`src/rtl/switch_pkg.sv`:
```
// Shared types for the 4-port switch: port count, port index type and arbiter state encoding.
package switch_pkg;
  localparam int NUM_PORTS = 4;
  localparam int SEL_W     = (NUM_PORTS > 1) ? $clog2(NUM_PORTS) : 1;

  typedef logic [SEL_W-1:0] port_idx_t;

  typedef enum logic {
    IDLE = 1'b0,
    BUSY = 1'b1
  } arb_state_t;
endpackage

```
`src/rtl/output_arbiter_if.sv`:
```
// Arbiter <-> input FIFOs / output mux bundle for one output port of the switch.
interface output_arbiter_if;
  import switch_pkg::*;

  // Handshake: req[i] is the valid of FIFO i's head flit, out_ready the downstream ready;
  // a flit transfers (pop) only in a cycle where arb_active & out_ready, and the head flit
  // of the granted FIFO must stay unchanged until that cycle.
  logic [NUM_PORTS-1:0] req;
  logic [NUM_PORTS-1:0] eop;
  logic                 out_ready;
  port_idx_t            mux_sel;
  logic                 arb_active;
  logic [NUM_PORTS-1:0] pop;
  logic                 pkt_done;
  logic                 wd_err;

  modport master (
    input  req, eop, out_ready,
    output mux_sel, arb_active, pop, pkt_done, wd_err
  );

  modport slave (
    output req, eop, out_ready,
    input  mux_sel, arb_active, pop, pkt_done, wd_err
  );
endinterface

```
`src/rtl/rr_priority_pick.sv`:
```
// Combinational round-robin pick: first requester after rr_ptr, wrapping modulo NUM_PORTS.
module rr_priority_pick
  import switch_pkg::*;
(
  input  logic [NUM_PORTS-1:0] req,
  input  port_idx_t            rr_ptr,
  output port_idx_t            winner,
  output logic                 any_req
);

  // Scan farthest-to-nearest so the nearest requester after rr_ptr is the last write.
  always_comb begin
    winner = rr_ptr;
    for (int i = NUM_PORTS; i >= 1; i--) begin
      if (req[(int'(rr_ptr) + i) % NUM_PORTS]) begin
        winner = port_idx_t'((int'(rr_ptr) + i) % NUM_PORTS);
      end
    end
  end

  assign any_req = |req;

endmodule

```
`src/rtl/output_arbiter.sv`:
```
// Packet-locked round-robin arbiter for one switch output port.
// Optional watchdog release enabled by defining ARB_WATCHDOG_EN.
module output_arbiter
  import switch_pkg::*;
#(
  parameter int MAX_PKT_FLITS = 64,
  localparam int CNT_W = $clog2(MAX_PKT_FLITS + 1)
) (
  input  logic              clk,
  input  logic              rst_n,
  output_arbiter_if.master  bus,
  output arb_state_t        state_dbg,
  output logic [CNT_W-1:0]  flit_cnt_dbg
);

  arb_state_t           state;
  port_idx_t            mux_sel;
  port_idx_t            rr_ptr;
  port_idx_t            winner;
  logic                 any_req;
  logic [CNT_W-1:0]     flit_cnt;
  logic                 head_req;
  logic                 pop_any;
  logic                 eop_pop;
  logic [NUM_PORTS-1:0] pop_vec;
`ifdef ARB_WATCHDOG_EN
  logic                 wd_err;
  logic                 wd_fire;
`endif

  rr_priority_pick u_pick (
    .req     (bus.req),
    .rr_ptr  (rr_ptr),
    .winner  (winner),
    .any_req (any_req)
  );

  always_comb begin
    head_req         = bus.req[mux_sel];
    pop_any          = (state == BUSY) & head_req & bus.out_ready;
    eop_pop          = pop_any & bus.eop[mux_sel];
    pop_vec          = '0;
    pop_vec[mux_sel] = pop_any;
  end

`ifdef ARB_WATCHDOG_EN
  // Fires on the pop that brings the count to the limit without closing the packet.
  assign wd_fire = pop_any & ~bus.eop[mux_sel] & (flit_cnt == CNT_W'(MAX_PKT_FLITS - 1));
`endif

  always_ff @(posedge clk or negedge rst_n) begin
    if (!rst_n) begin
      state    <= IDLE;
      mux_sel  <= '0;
      rr_ptr   <= port_idx_t'(NUM_PORTS - 1);
      flit_cnt <= '0;
`ifdef ARB_WATCHDOG_EN
      wd_err   <= 1'b0;
`endif
    end else begin
`ifdef ARB_WATCHDOG_EN
      wd_err <= 1'b0;
`endif
      case (state)
        IDLE: begin
          if (any_req) begin
            mux_sel  <= winner;
            flit_cnt <= '0;
            state    <= BUSY;
          end
        end
        BUSY: begin
          if (pop_any && (flit_cnt != CNT_W'(MAX_PKT_FLITS))) begin
            flit_cnt <= flit_cnt + 1'b1;
          end
          // Leaving BUSY always costs one IDLE cycle before the next grant.
          if (eop_pop) begin
            rr_ptr <= mux_sel;
            state  <= IDLE;
          end
`ifdef ARB_WATCHDOG_EN
          else if (wd_fire) begin
            wd_err <= 1'b1;
            rr_ptr <= mux_sel;
            state  <= IDLE;
          end
`endif
        end
        default: state <= IDLE;
      endcase
    end
  end

  assign bus.mux_sel    = mux_sel;
  assign bus.arb_active = (state == BUSY) & head_req;
  assign bus.pop        = pop_vec;
  assign bus.pkt_done   = eop_pop;
`ifdef ARB_WATCHDOG_EN
  assign bus.wd_err     = wd_err;
`else
  assign bus.wd_err     = 1'b0;
`endif

  assign state_dbg    = state;
  assign flit_cnt_dbg = flit_cnt;

endmodule

```
`src/flat_wrapper.sv`:
```
// flat-port wrapper written by rule: the top's interface ports become plain ports
module output_arbiter_flat import switch_pkg::*;
#(
  parameter int MAX_PKT_FLITS = 64,
  localparam int CNT_W = $clog2(MAX_PKT_FLITS + 1)
)
  (clk, rst_n, state_dbg, flit_cnt_dbg, bus_req, bus_eop, bus_out_ready, bus_mux_sel, bus_arb_active, bus_pop, bus_pkt_done, bus_wd_err);
  output_arbiter_if bus_i ();
  input  logic clk;
  input  logic rst_n;
  output arb_state_t state_dbg;
  output logic [CNT_W-1:0] flit_cnt_dbg;
  input wire logic [$bits(bus_i.req)-1:0] bus_req;
  input wire logic [$bits(bus_i.eop)-1:0] bus_eop;
  input wire logic [$bits(bus_i.out_ready)-1:0] bus_out_ready;
  output wire logic [$bits(bus_i.mux_sel)-1:0] bus_mux_sel;
  output wire logic [$bits(bus_i.arb_active)-1:0] bus_arb_active;
  output wire logic [$bits(bus_i.pop)-1:0] bus_pop;
  output wire logic [$bits(bus_i.pkt_done)-1:0] bus_pkt_done;
  output wire logic [$bits(bus_i.wd_err)-1:0] bus_wd_err;
  assign bus_i.req = bus_req;
  assign bus_i.eop = bus_eop;
  assign bus_i.out_ready = bus_out_ready;
  assign bus_mux_sel = bus_i.mux_sel;
  assign bus_arb_active = bus_i.arb_active;
  assign bus_pop = bus_i.pop;
  assign bus_pkt_done = bus_i.pkt_done;
  assign bus_wd_err = bus_i.wd_err;
  output_arbiter #(.MAX_PKT_FLITS(MAX_PKT_FLITS)) u_core (.clk(clk), .rst_n(rst_n), .bus(bus_i), .state_dbg(state_dbg), .flit_cnt_dbg(flit_cnt_dbg));
endmodule
```
`config.mk`:
```
export PLATFORM = asap7
export DESIGN_NAME = output_arbiter_flat
export DESIGN_NICKNAME = d
export VERILOG_FILES = /design/src/rtl/switch_pkg.sv /design/src/rtl/output_arbiter_if.sv /design/src/rtl/rr_priority_pick.sv /design/src/rtl/output_arbiter.sv /design/src/flat_wrapper.sv
export SDC_FILE = /design/constraint.sdc
export NUM_CORES = 1
export LEC_CHECK = 0
export ABC_AREA = 1
export BUFFER_PORTS_ARGS = -buffer_cell BUFx3_ASAP7_75t_R
export CELL_PAD_IN_SITES_DETAIL_PLACEMENT = 1
export CELL_PAD_IN_SITES_GLOBAL_PLACEMENT = 1
export CORE_AREA = 1 1 7.8 8
export CORNER = WC
export DETAILED_ROUTE_END_ITERATION = 6
export DIE_AREA = 0 0 8.8 9
export PLACE_DENSITY_LB_ADDON = 0.1
export SLEW_MARGIN = 30
export SYNTH_ARGS = -nofsm -noshare
export SYNTH_HDL_FRONTEND = slang
export SYNTH_SLANG_ARGS = --single-unit
```
`constraint.sdc`:
```
# times in ps, capacitances in fF
create_clock -name clk -period 1050 [get_ports clk]
set_input_delay 0 -clock clk [delete_from_list [all_inputs] [get_ports clk]]
set_output_delay 0 -clock clk [all_outputs]
set_load 1 [all_outputs]
```
; ---- Word-level counts from Yosys, hierarchy flattened
; Index checks and enable logic that the tools add are counted.
[word_totals]
elab_cells = 65
reg_bits = 12
[classes]
mux = 28
magnitude_cmp = 6
bitwise_logic = 9
reduce_logical = 10
addsub = 5
eq_ne = 3
[ops]
columns = operator, n
row1 = 3-bit by 4-bit < comparator with 1-bit output (second input constant), 4
row2 = 7-bit 2-to-1 mux, 2
row3 = 7-bit one-hot mux with 2 select lines, 1
row4 = 1-bit 2-to-1 mux, 13
row5 = 1-bit binary-select mux with 2-bit select, 6
row6 = 2-bit 2-to-1 mux, 4
row7 = 2-bit OR reduction, 4
row8 = 7-bit by 1-bit adder with 7-bit output (second input constant), 1
row9 = 7-bit != test (second input constant), 1
row10 = 2-bit AND reduction, 3
row11 = 2-bit by 1-bit adder with 2-bit output (second input constant), 2
row12 = 2-bit adder (second input constant), 2
row13 = 1-bit AND (first input constant), 4
row14 = 4-bit AND, 1
row15 = 4-bit OR reduction, 1
row16 = 1-bit AND, 3
row17 = 2-bit by 3-bit < comparator with 1-bit output (second input constant), 1
row18 = 1-bit demux with 2-bit select, 1
row19 = 2-bit by 1-bit >= comparator with 1-bit output (second input constant), 1
row20 = 1-bit logical AND, 2
row21 = 2-bit by 1-bit != test with 1-bit output (second input constant), 1
row22 = 2-bit != test (second input constant), 1
row23 = 1-bit one-hot mux with 2 select lines, 1
row24 = 1-bit inverter, 1

; ---- Logic depth before layout (Yosys ltp)
; Gate-level depths: netlist of the first run.
[logic_depth]
word_depth = 10
depth_mapped = 9

; ---- By module
; Synthesis of the first run repeated with hierarchy kept, for this count alone.
[hier_totals]
hier_cells = 136
area_unflattened_um2 = 16.811
[modules_own_cells]
columns = module, n_inst, cells_per_inst, seq_area_each_um2, area_per_inst_um2
row1 = output_arbiter, 1, 107, 4.549, 13.501
row2 = rr_priority_pick, 1, 29, 0.000, 3.310

; ---- Worst setup path after synthesis of the first run
; No wires, ideal clock.
[synth_timing]
path_type = reg-to-reg
startpoint = register u_core.state (netlist: u_core.state_dbg)
endpoint = register u_core.flit_cnt[0] (netlist: u_core.flit_cnt_dbg[0])
arrival_ps = 378.7
n_path_buf = 0
setup_time_ps = 41.5
path_slack_ps = 629.8
period_less_slack_ps = 420.2
path_stages_with_launch = 7
path_cell_list = DFFASRHQNx1 INVx3 AO21x1 INVx1 AOI21x1 NAND2x1 OAI21x1
[synth_between]
elab_chain_len = 5
elab_cells_between_ends = 8
[synth_lines]
columns = element, line_no
row1 = from (decl), output_arbiter.sv:16  ; arb_state_t state;
row2 = from (signal assigned), output_arbiter.sv:53  ; state <= IDLE;
row3 = from (signal assigned), output_arbiter.sv:69  ; state <= BUSY;
row4 = from (signal assigned), output_arbiter.sv:79  ; state <= IDLE;
row5 = 1-bit AND (2 in a row), output_arbiter.sv:40  ; pop_any = (state == BUSY) & head_req & bus.out_ready;
row6 = 1-bit logical AND, output_arbiter.sv:73  ; if (pop_any && (flit_cnt != CNT_W'(MAX_PKT_FLITS))) begin
row7 = 2-bit != test (no line), n/a
row8 = 2-bit AND reduction (no line), n/a
row9 = to (signal assigned), output_arbiter.sv:74  ; flit_cnt <= flit_cnt + 1'b1;
row10 = to (decl), output_arbiter.sv:21  ; logic [CNT_W-1:0] flit_cnt;
; Parallel ways exist; a longest one is shown, timed or not.
; A chain may end at the register's enable or synchronous reset.

; ---- Worst setup path after layout of the first run
[layout_timing]
startpoint = register u_core.mux_sel[0] (netlist: u_core.bus.mux_sel[0])
endpoint = register u_core.flit_cnt[0] (netlist: u_core.flit_cnt_dbg[0])
[layout_between]
elab_chain_len = 7
[layout_lines]
columns = element, line_no
row1 = from (decl), output_arbiter.sv:17  ; port_idx_t mux_sel;
row2 = from (signal assigned), output_arbiter.sv:67  ; mux_sel <= winner;
row3 = 1-bit binary-select mux with 2-bit select, output_arbiter.sv:39  ; head_req = bus.req[mux_sel];
row4 = 1-bit 2-to-1 mux (implied by the code), output_arbiter.sv:39
row5 = 1-bit AND (2 in a row), output_arbiter.sv:40
row6 = 1-bit logical AND, output_arbiter.sv:73
row7 = 2-bit != test (no line), n/a
row8 = 2-bit AND reduction (no line), n/a
; No other way between the ends. The select of a mux whose other input is x is not followed.

==> metrics.cfg, run 1 <==
[timing]
tightest_slew_ps=186
post-route-min-period_ps=510
slew_viol_final=0
finalCritPeriodShare_pct=48.6
max_slew_margin_pct=41.7
setup_viol=0
setup_slack_ps=540
max_freq_mhz=1960
clock_skew_ps=4.14
fin_tns_setup_ps=0
rsz0062_at_grt=false
hold_viol_final=0

[layout]
utilization_pct=43.4
antennaDiodeCount=0
drive_gt1_share_pct=28.6
finalNetCount=180
final_common_cell=NAND2x1
stdcell_count=218
layout_common_cells=NAND2x1 (29), BUFx3 (26), OAI21x1 (19)
syn2layout_area_growth_pct=26.4

[power_and_ir_drop]
cellLeakagePower_nw=216
power_frac_clock_pct=9.4
swShare_pct=47.9
seq_power_share_pct=27.2
combPwrFrac_pct=63.4
power_density_nw_per_um2=4640
peakVddDrop_mv=0.789
power_switching_w=0.0000439
internal-power_w=0.0000476

[drt]
drtIter0Drc=12
wl_m3_um=170
vias_per_cell=5.32
vias=1160
drt_pass1_iterations=2
drc=0
ant_nets=0
m2_length_um=121
wl_um=327
routedWlPerCell_um=1.50
m4_length_um=21

[clock_network]
cts_tree=done
clock_path_buffers=2
cts.sinks=12
clkTransAtPathRegs_ps=39
cts_hold_buffers=3
insertion_delay_ps=61
cts_buffers=3
cts-resized-gates=0
cts_setup_buffers=0
h-tree-depth=1
cts_root_buffer=BUFx2

[synthesis]
ys_ff_latch=12
yosysSeqAreaShare_pct=29.1
synth_top_area_share_pct=29.1
syn_area_um2=15.6
synth_area_leaders=DFFASRHQNx1 (29%), NAND2x1 (16%), OAI21x1 (14%)
synthCells=130
ys_types=24
syn_avg_cell_area_um2=0.120
yosysWarningCount=1
yosys.area.top_type=DFFASRHQNx1

[die]
die_w_um=8.80
rows=25
start_util_pct=34.3
num_io_pins=28
die_area_um2=79.2
die_y_um=9
core_um2=45.6

[global_routing]
grt_pass1_vias=1202
grt_start_max_net_pins=13
gr-total-overflow=0
grt_usage_pct=5.49
grt_pass1_wl_um=542

[critical_path]
end_kind=register
cp.required_ps=1079
cp-start-kind=register
reg2reg_slack_ps=540
crit_fanout=9
worstSetupPathType=register to register
worstPathArrival_ps=539

[placement]
place_congestion=0.499
placed_cells=211
dpl.hpwl_um=273
port_buffers=26
dp_slack_ps=547

[hold_path]
hold_path_class=primary input to async pin

[status]
status=completed

[flow_run]
drv_cap=0

-- path summary, 6_finish.rpt --
path / start / depth (start not counted) / to
hold / removal: rst_n / 4 / u_core.flit_cnt_dbg[5]
min in group clk: bus_req[2] / 4 / u_core.state_dbg
setup reg to reg: u_core.bus.mux_sel[0] / 8 / u_core.flit_cnt_dbg[0]
max in group asynchronous: rst_n / 4 / u_core.rr_ptr[1]
setup / recovery: u_core.bus.mux_sel[0] / 8 / u_core.flit_cnt_dbg[0]
hold reg to reg: u_core.flit_cnt_dbg[2] / 1 / u_core.flit_cnt_dbg[2]
-- area by class of cell --
cell class | count | area [um^2]
Timing Repair Buffer | 29 | 2.49
Inverter | 18 | 1.02
Sequential cell | 12 | 4.55
Fill cell | 322 | 25.8
Tap cell | 50 | 1.46
Clock buffer | 4 | 0.394
Tie cell | 13 | 0.569
Multi-Input combinational cell | 92 | 9.29
-- state kept, by name, summed over array words and instances, names as in the netlist --
signal and cells:
u_core.state_dbg 1, u_core.flit_cnt_dbg 7, u_core.rr_ptr 2, u_core.bus.mux_sel 2
-- routing by layer --
metal	part of all wire [%]	vias to the layer above	global-route usage (%)
M1	-	473	-
M2	37	629	10.4
M3	52	44	12.0
M4	6.4	14	2.03
M5	4.0	0	2.19
M6	0	0	0
M7	0	-	0
-- cells in the mapped netlist (all sizes together) --
| cell type | count |
|---|---|
| AOI211 | 2 |
| AOI21 | 7 |
| XNOR2 | 1 |
| BUF | 6 |
| TIELO | 1 |
| OAI21 | 19 |
| NOR2 | 10 |
| AND3 | 9 |
| NAND2 | 29 |
| OR3 | 2 |
| TIEHI | 1 |
| INV | 18 |
| AO21 | 4 |
| DFFASRHQN | 12 |
| OA21 | 2 |
| XOR2 | 2 |
| AND2 | 5 |
-- power groups by stage --
stage | registers [W] | logic, W | clock network [W]
after global routing | 0.0000256 | 0.0000616 | 0.00000900
after CTS | 0.0000252 | 0.0000587 | 0.00000872
final | 0.0000250 | 0.0000581 | 0.00000865
after detailed placement | 0.0000255 | 0.0000583 | 0
after floorplan | 0.0000199 | 0.0000540 | 0
after global placement | 0.0000253 | 0.0000576 | 0
-- cell families after synthesis --
logic type,after synthesis,synth area share (%)
AO/OA/AOI/OAI,34,25.2
XOR/XNOR,3,3.08
buffers and inverters,24,11.0
flip-flops,12,29.1
other,2,0.559
AND/OR/NAND/NOR,55,31.1
-- critical path: stages, from the launching register on --
cell and delay [ps]:
DFFASRHQNx1 169, INVx11 33, NAND2x1 26, AOI21x1 18, OAI21x1 42, NOR2x2 36, AOI21x1 92, NAND2x1 38
OAI21x1 18
-- through the flow --
| stage | area (um^2) | hold WS [ps] | power [W] |
|---|---|---|---|
| final | 19.8 | 6.45 | 0.0000917 |
| after global routing | 19.8 | 7.20 | 0.0000962 |
| after CTS | 19.8 | 5.55 | 0.0000926 |
| after detailed placement | 19.2 | 5.43 | 0.0000838 |
| after global placement | 19.2 | 4.76 | 0.0000829 |
| after floorplan | 16.1 | -42.8 | 0.0000739 |
Power figures use the tool's default switching activity.
==> inputs of run 2 (changes only) <==
- clock period: 1050 -> 465 ps (I/O delays scaled with it)
==> run 2 against run 1 <==
Effect of this change:
- die area is the same
- flip-flop and latch count stayed put
- non-clock buffer count rose by 5
- final cell count rose by 1.8%
- combinational power rose to 2.5 times the previous value
- clock skew about the same
- critical path type is now register to primary output
- largest cell class unchanged
- largest power group unchanged
==> metrics.cfg, run 2 (synthesized netlist as in run 1, its figures left out) <==
[critical_path]
crit_fanout=9  ; unchanged
cp_cell_sequence=BUFx3, INVx11, NAND2x1, AOI21x1, OAI21x1, AOI211x1, BUFx3
worstPathArrival_ps=422  ; -117 ps
crit_family=compound AO/OA/AOI/OAI gates
cp.required_ps=465  ; -614 ps
worst-path-buf-inv=3  ; +2
end_kind=primary output
crit_top_cell=BUFx3
cp-start-kind=register
cp_slowest_stage_delay_ps=89  ; -81 ps
worstSetupPathType=register to primary output
critPathSlowestCell=DFFASRHQNx1

[clock_network]
insertion_delay_ps=59  ; -3 ps
clock_path_buffers=2  ; unchanged
cts_root_buffer=BUFx2
cts_tree=done
h-tree-depth=1  ; unchanged
clkTransAtPathRegs_ps=32  ; -7 ps
cts.sinks=12  ; unchanged
cts_buffers=3  ; unchanged

[drt]
vias=1167  ; +0.60%
wl_um=320  ; -2.1%
drc=0  ; unchanged
ant_nets=0  ; unchanged
vias_per_cell=5.26  ; -1.2%
drt_pass1_iterations=3  ; +1
drtIter0Drc=12  ; unchanged
routedWlPerCell_um=1.44  ; -3.9%

[die]
die_y_um=9  ; unchanged
core_um2=45.6  ; unchanged
start_util_pct=34.3  ; unchanged
die_w_um=8.80  ; unchanged
rows=25  ; unchanged
num_io_pins=28  ; unchanged
die_area_um2=79.2  ; unchanged

[placement]
dpl.hpwl_um=273  ; about the same
place_congestion=0.503  ; +0.88%
port_buffers=26  ; unchanged
placed_cells=216  ; +2.4%
dpl_cell_area_um2=19.6  ; +2.1%

[layout]
finalNetCount=185  ; +2.8%
antennaDiodeCount=0  ; unchanged
stdcell_count=222  ; +1.8%
final_cell_area_um2=20.0  ; +1.2%
syn2layout_area_growth_pct=27.9
nFillCells=325  ; +0.93%
multi_input_area_um2=9.29  ; unchanged
utilization_pct=43.9  ; +0.51 points
seq_area_um2=4.55  ; unchanged
layout_common_cells=NAND2x1 (29), BUFx3 (29), OAI21x1 (19)
drive_gt1_share_pct=30.2  ; +1.7 points
largest_reg_flops=7  ; unchanged

[timing]
hold_viol_final=0  ; unchanged
tightest_slew_ps=140  ; -46.9 ps
clock_skew_ps=4.10  ; -0.0420 ps
max_freq_mhz=2370
post-route-min-period_ps=422
fin_tns_setup_ps=0  ; unchanged
max_slew_margin_pct=56.4  ; +15 points
slew_viol_final=0  ; unchanged
setup_viol=0  ; unchanged
rsz0062_at_grt=false
finalCritPeriodShare_pct=90.8

[global_routing]
gr-total-overflow=0  ; unchanged
grt_pass1_wl_um=558  ; +3.0%
grt_usage_pct=5.62  ; +0.13 points
grt_pass1_vias=1253  ; +4.2%
grt_start_max_net_pins=13  ; unchanged

[hold_path]
hold_path_class=primary input to async pin

[power_and_ir_drop]
cellLeakagePower_nw=219  ; +1.6%
p_total_w=0.000204  ; +120%
peakVddDrop_mv=1.31  ; +66%
power_density_nw_per_um2=10200  ; +120%

[flow_run]
drv_cap=0  ; unchanged

[status]
status=completed

==> run 2: tightest hold or removal path, delay by kind of cell <==
| kind | cells | cell delay [ps] |
|---|---|---|
| buffers and inverters | 4 | 118 |
==> run 2: metrics by stage <==
step	hold slack (ps)	worst slack, ps
after floorplan	-42.8	44.8
after global placement	4.13	55.6
after detailed placement	4.58	47.1
after CTS	6.63	38.7
after global routing	10.3	18.5
final	9.49	43.0
==> run 2: report_power, final <==
part	switching [W]	internal [W]	total [W]
Combinational	0.0000811	0.0000648	0.000146
Sequential	0.0000109	0.0000351	0.0000460
Clock	0.00000718	0.00000517	0.0000124
==> run 2: repair_timing <==
item                      CTS  global route
setup buffers               0             0
hold endpoints to repair   12             0
hold buffers                3             0
resized for setup           0             0
==> run 2: layout make-up <==
class / instances / share of cell area, %
multi-input cells: 92 / 46.4
flip-flops and latches: 12 / 22.7
repair buffers: 34 / 14.5
well taps: 50 / 7.29
inverters: 18 / 5.10
tie cells: 13 / 2.84
clock buffers: 3 / 1.09
==> run 2: routing by layer <==
layer  routed length (um)  share of wire (%)  track usage [%]
M7                      0                  0                0
M6                      0                  0                0
M5                     15                4.7             2.36
M4                     18                5.6             1.93
M3                    168                 53             12.1
M2                    118                 37             10.9
==> run 2: worst paths after layout <==
path | from | endpoint | slack, ps | cells after the start
worst max-delay path | u_core.bus.mux_sel[0] | bus_pkt_done | 43 | 7
worst min-delay path | rst_n | u_core.flit_cnt_dbg[6] | 9 | 4
worst max register to register | u_core.bus.mux_sel[0] | u_core.flit_cnt_dbg[1] | 46 | 10
worst min register to register | u_core.flit_cnt_dbg[2] | u_core.flit_cnt_dbg[2] | 100 | 1
max in group asynchronous | rst_n | u_core.rr_ptr[0] | 397 | 4
min in group clk | bus_req[2] | u_core.state_dbg | 15 | 4
==> inputs of run 3 (changes only) <==
- ABC_AREA: 1 -> not set
- CORE_AREA: 1 1 7.8 8 -> 1 1 7.1 7.3
- DIE_AREA: 0 0 8.8 9 -> 0 0 8.1 8.3
==> run 3 against run 2 <==
Effect of this change:
- clock power rose by 54%
- worst hold slack got worse by 6.0 ps
- total power fell by 28%
- largest cell class unchanged
- flip-flop and latch count did not move
- register-to-register slack improved by 18 ps
- core utilization rose by 1.2 points
- wire length fell by 5.0%
- sequential power barely moved
- critical path depth fell by 2
- first-iteration DRC count rose by 67%
- setup slack got worse by 9.3 ps
==> metrics.cfg, run 3 <==
[critical_path]
critPathSlowestCell=DFFASRHQNx1
r2r_cells=5  ; -5
cp_cell_sequence=AND2x2, AO21x1, AOI22x1, NOR2x1, BUFx3
cp-start-kind=register
worst-path-buf-inv=1  ; -2
cp-startpoint=u_core.bus.mux_sel[1]
cp_slowest_stage_delay_ps=125  ; +36 ps
reg2reg_slack_ps=64  ; +18 ps
reg2reg_to=u_core.flit_cnt_dbg[5]
r2r-start=u_core.bus.mux_sel[1]
worstSetupPathType=register to primary output
end_kind=primary output
worstPathArrival_ps=431  ; +9 ps
crit_family=flip-flops
crit_fanout=8  ; -1
cp.required_ps=465  ; about the same

[placement]
port_buffers=26  ; unchanged
place_congestion=0.494  ; -1.8%
dpl.hpwl_um=245  ; -10%
dp_slack_ps=68.3  ; +21.2 ps

[layout]
syn2layout_area_growth_pct=34.5
drive_gt1_share_pct=40.6  ; +10 points
final_common_cell=BUFx3
seq_area_um2=4.55  ; unchanged
nFillCells=272  ; -16%
utilization_pct=45.1  ; +1.2 points
antennaDiodeCount=0  ; unchanged
layout_common_cells=BUFx3 (26), INVx1 (12), AND3x1 (12), DFFASRHQNx1 (12), TIEHIx1 (12)
largest_reg_flops=7  ; unchanged
multi_input_area_um2=6.66  ; -28%
finalNetCount=155  ; -16%

[drt]
routedWlPerCell_um=1.61  ; +12%
wl_um=304  ; -5.0%
drc=0  ; unchanged
drt_pass1_iterations=4  ; +1
vias=1086  ; -6.9%
vias_per_cell=5.75  ; +9.3%
drtIter0Drc=20  ; +8
ant_nets=0  ; unchanged

[timing]
fin_tns_setup_ps=0  ; unchanged
tightest_slew_ps=103  ; -36.5 ps
clock_skew_ps=5.16  ; +1.06 ps
finalCritPeriodShare_pct=92.8  ; +2.0 points
setup_slack_ps=33.7  ; -9.27 ps
fin_hold_ws_ps=3.46  ; -6.03 ps
max_freq_mhz=2320  ; -2.1%
setup_viol=0  ; unchanged
max_slew_margin_pct=67.8  ; +11 points
rsz0062_at_grt=false
slew_viol_final=0  ; unchanged
hold_viol_final=0  ; unchanged
post-route-min-period_ps=431  ; +9.27 ps

[clock_network]
cts_setup_buffers=0  ; unchanged
insertion_delay_ps=61  ; +3 ps
cts_tree=done
clock_path_buffers=2  ; unchanged
clkTransAtPathRegs_ps=38  ; +6 ps
h-tree-depth=1  ; unchanged
cts.sinks=12  ; unchanged
cts_buffers=3  ; unchanged
cts_root_buffer=BUFx2

[status]
status=completed

[global_routing]
grt_pass1_wl_um=490  ; -12%
grt_usage_pct=5.79  ; +0.17 points
gr-total-overflow=0  ; unchanged
grt_pass1_vias=1054  ; -16%
grt_start_max_net_pins=13  ; unchanged

[synthesis]
synthTopCellsByCount=AND3x1 (12), DFFASRHQNx1 (12), INVx1 (12), NOR2x1 (7), OA211x2 (7)
ys_types=24  ; unchanged
synth_ff_type=DFFASRHQNx1
synth_area_leaders=DFFASRHQNx1 (36%), AND3x1 (8.3%), OA211x2 (6.5%)
yosys.area.top_type=DFFASRHQNx1
synth_top_area_share_pct=36.2  ; +7.1 points
async_flop_share_pct=100  ; unchanged
synthCells=102  ; -22%
syn_area_um2=12.6  ; -20%
syn_avg_cell_area_um2=0.123  ; +2.5%
yosysWarningCount=1  ; unchanged
ys_ff_latch=12  ; unchanged
yosysSeqAreaShare_pct=36.2  ; +7.1 points

[die]
num_io_pins=28  ; unchanged
die_area_um2=67.2  ; -15%
rows=23  ; -8.0%
start_util_pct=33.5  ; -0.83 points
core_um2=37.6  ; -18%
die_y_um=8.30  ; -7.8%
die_w_um=8.10  ; -8.0%

[power_and_ir_drop]
power_density_nw_per_um2=8720  ; -15%
peakVddDrop_mv=1.71  ; +31%
p_total_w=0.000148  ; -28%
cellLeakagePower_nw=182  ; -17%

[flow_run]
drv_cap=0  ; unchanged

[hold_path]
hold_path_class=primary input to async pin

[run 3: layout make-up]
| type | instances | area share [%] |
|---|---|---|
| well taps | 46 | 7.92 |
| repair buffers | 32 | 16.0 |
| multi-input cells | 67 | 39.4 |
| clock buffers | 4 | 2.33 |
| tie cells | 13 | 3.36 |
| inverters | 15 | 4.13 |
| flip-flops and latches | 12 | 26.9 |
[run 3: worst register-to-register path, delay by kind of cell, from the launching register on]
family,cells,stage delay [ps]
AND/OR/NAND/NOR,1,48
AO/OA/AOI/OAI,4,200
flip-flops,1,125
[run 3: worst max-delay path by stage]
stage                                        end  slack, ps  cells after the start
after floorplan           u_core.flit_cnt_dbg[2]         73                      7
after global placement    u_core.flit_cnt_dbg[5]         74                      5
after detailed placement  u_core.flit_cnt_dbg[5]         68                      5
after CTS                           bus_pkt_done         33                      5
after global routing                bus_pkt_done         13                      5
final                               bus_pkt_done         34                      5
[run 3: what timing repair did]
| action | 4_1_cts | 5_1_grt |
|---|---|---|
| hold buffers | 3 | 1 |
| endpoints found under the hold margin | 12 | 1 |
| resized for setup | 0 | 0 |
[run 3: logic make-up (layout without fill, tap and decap cells)]
| family | Yosys count | after routing | synth area share [%] |
|---|---|---|---|
| compound gates | 29 | 29 | 26.1 |
| buf+inv | 21 | 51 | 10.2 |
| flops | 12 | 12 | 36.2 |
| other cells | 2 | 13 | 0.695 |
| simple gates | 38 | 38 | 26.9 |
[run 3: layer usage]
metal | wire (um) | part of all wire, % | up-vias | track usage, %
M7 | 0 | 0 | - | 0
M6 | 0 | 0 | 0 | 0
M5 | 11 | 3.6 | 0 | 2.23
M4 | 22 | 7.2 | 15 | 2.20
M3 | 154 | 51 | 48 | 12.1
M2 | 115 | 38 | 600 | 11.7
M1 | - | - | 423 | -
[run 3: stage by stage]
stage          instances  cell area, um^2
6_report             189             16.9
5_1_grt              189             16.9
4_1_cts              188             16.9
3_5_place_dp         181             16.2
3_3_place_gp         181             16.2
2_1_floorplan        113             13.1
[run 3: power breakdown]
part           switching [W]  internal (W)  leakage (nW)  total [W]
Clock             0.00000832     0.0000108          6.13  0.0000191
Combinational      0.0000383     0.0000441           147  0.0000826
Sequential         0.0000117     0.0000342          28.8  0.0000459
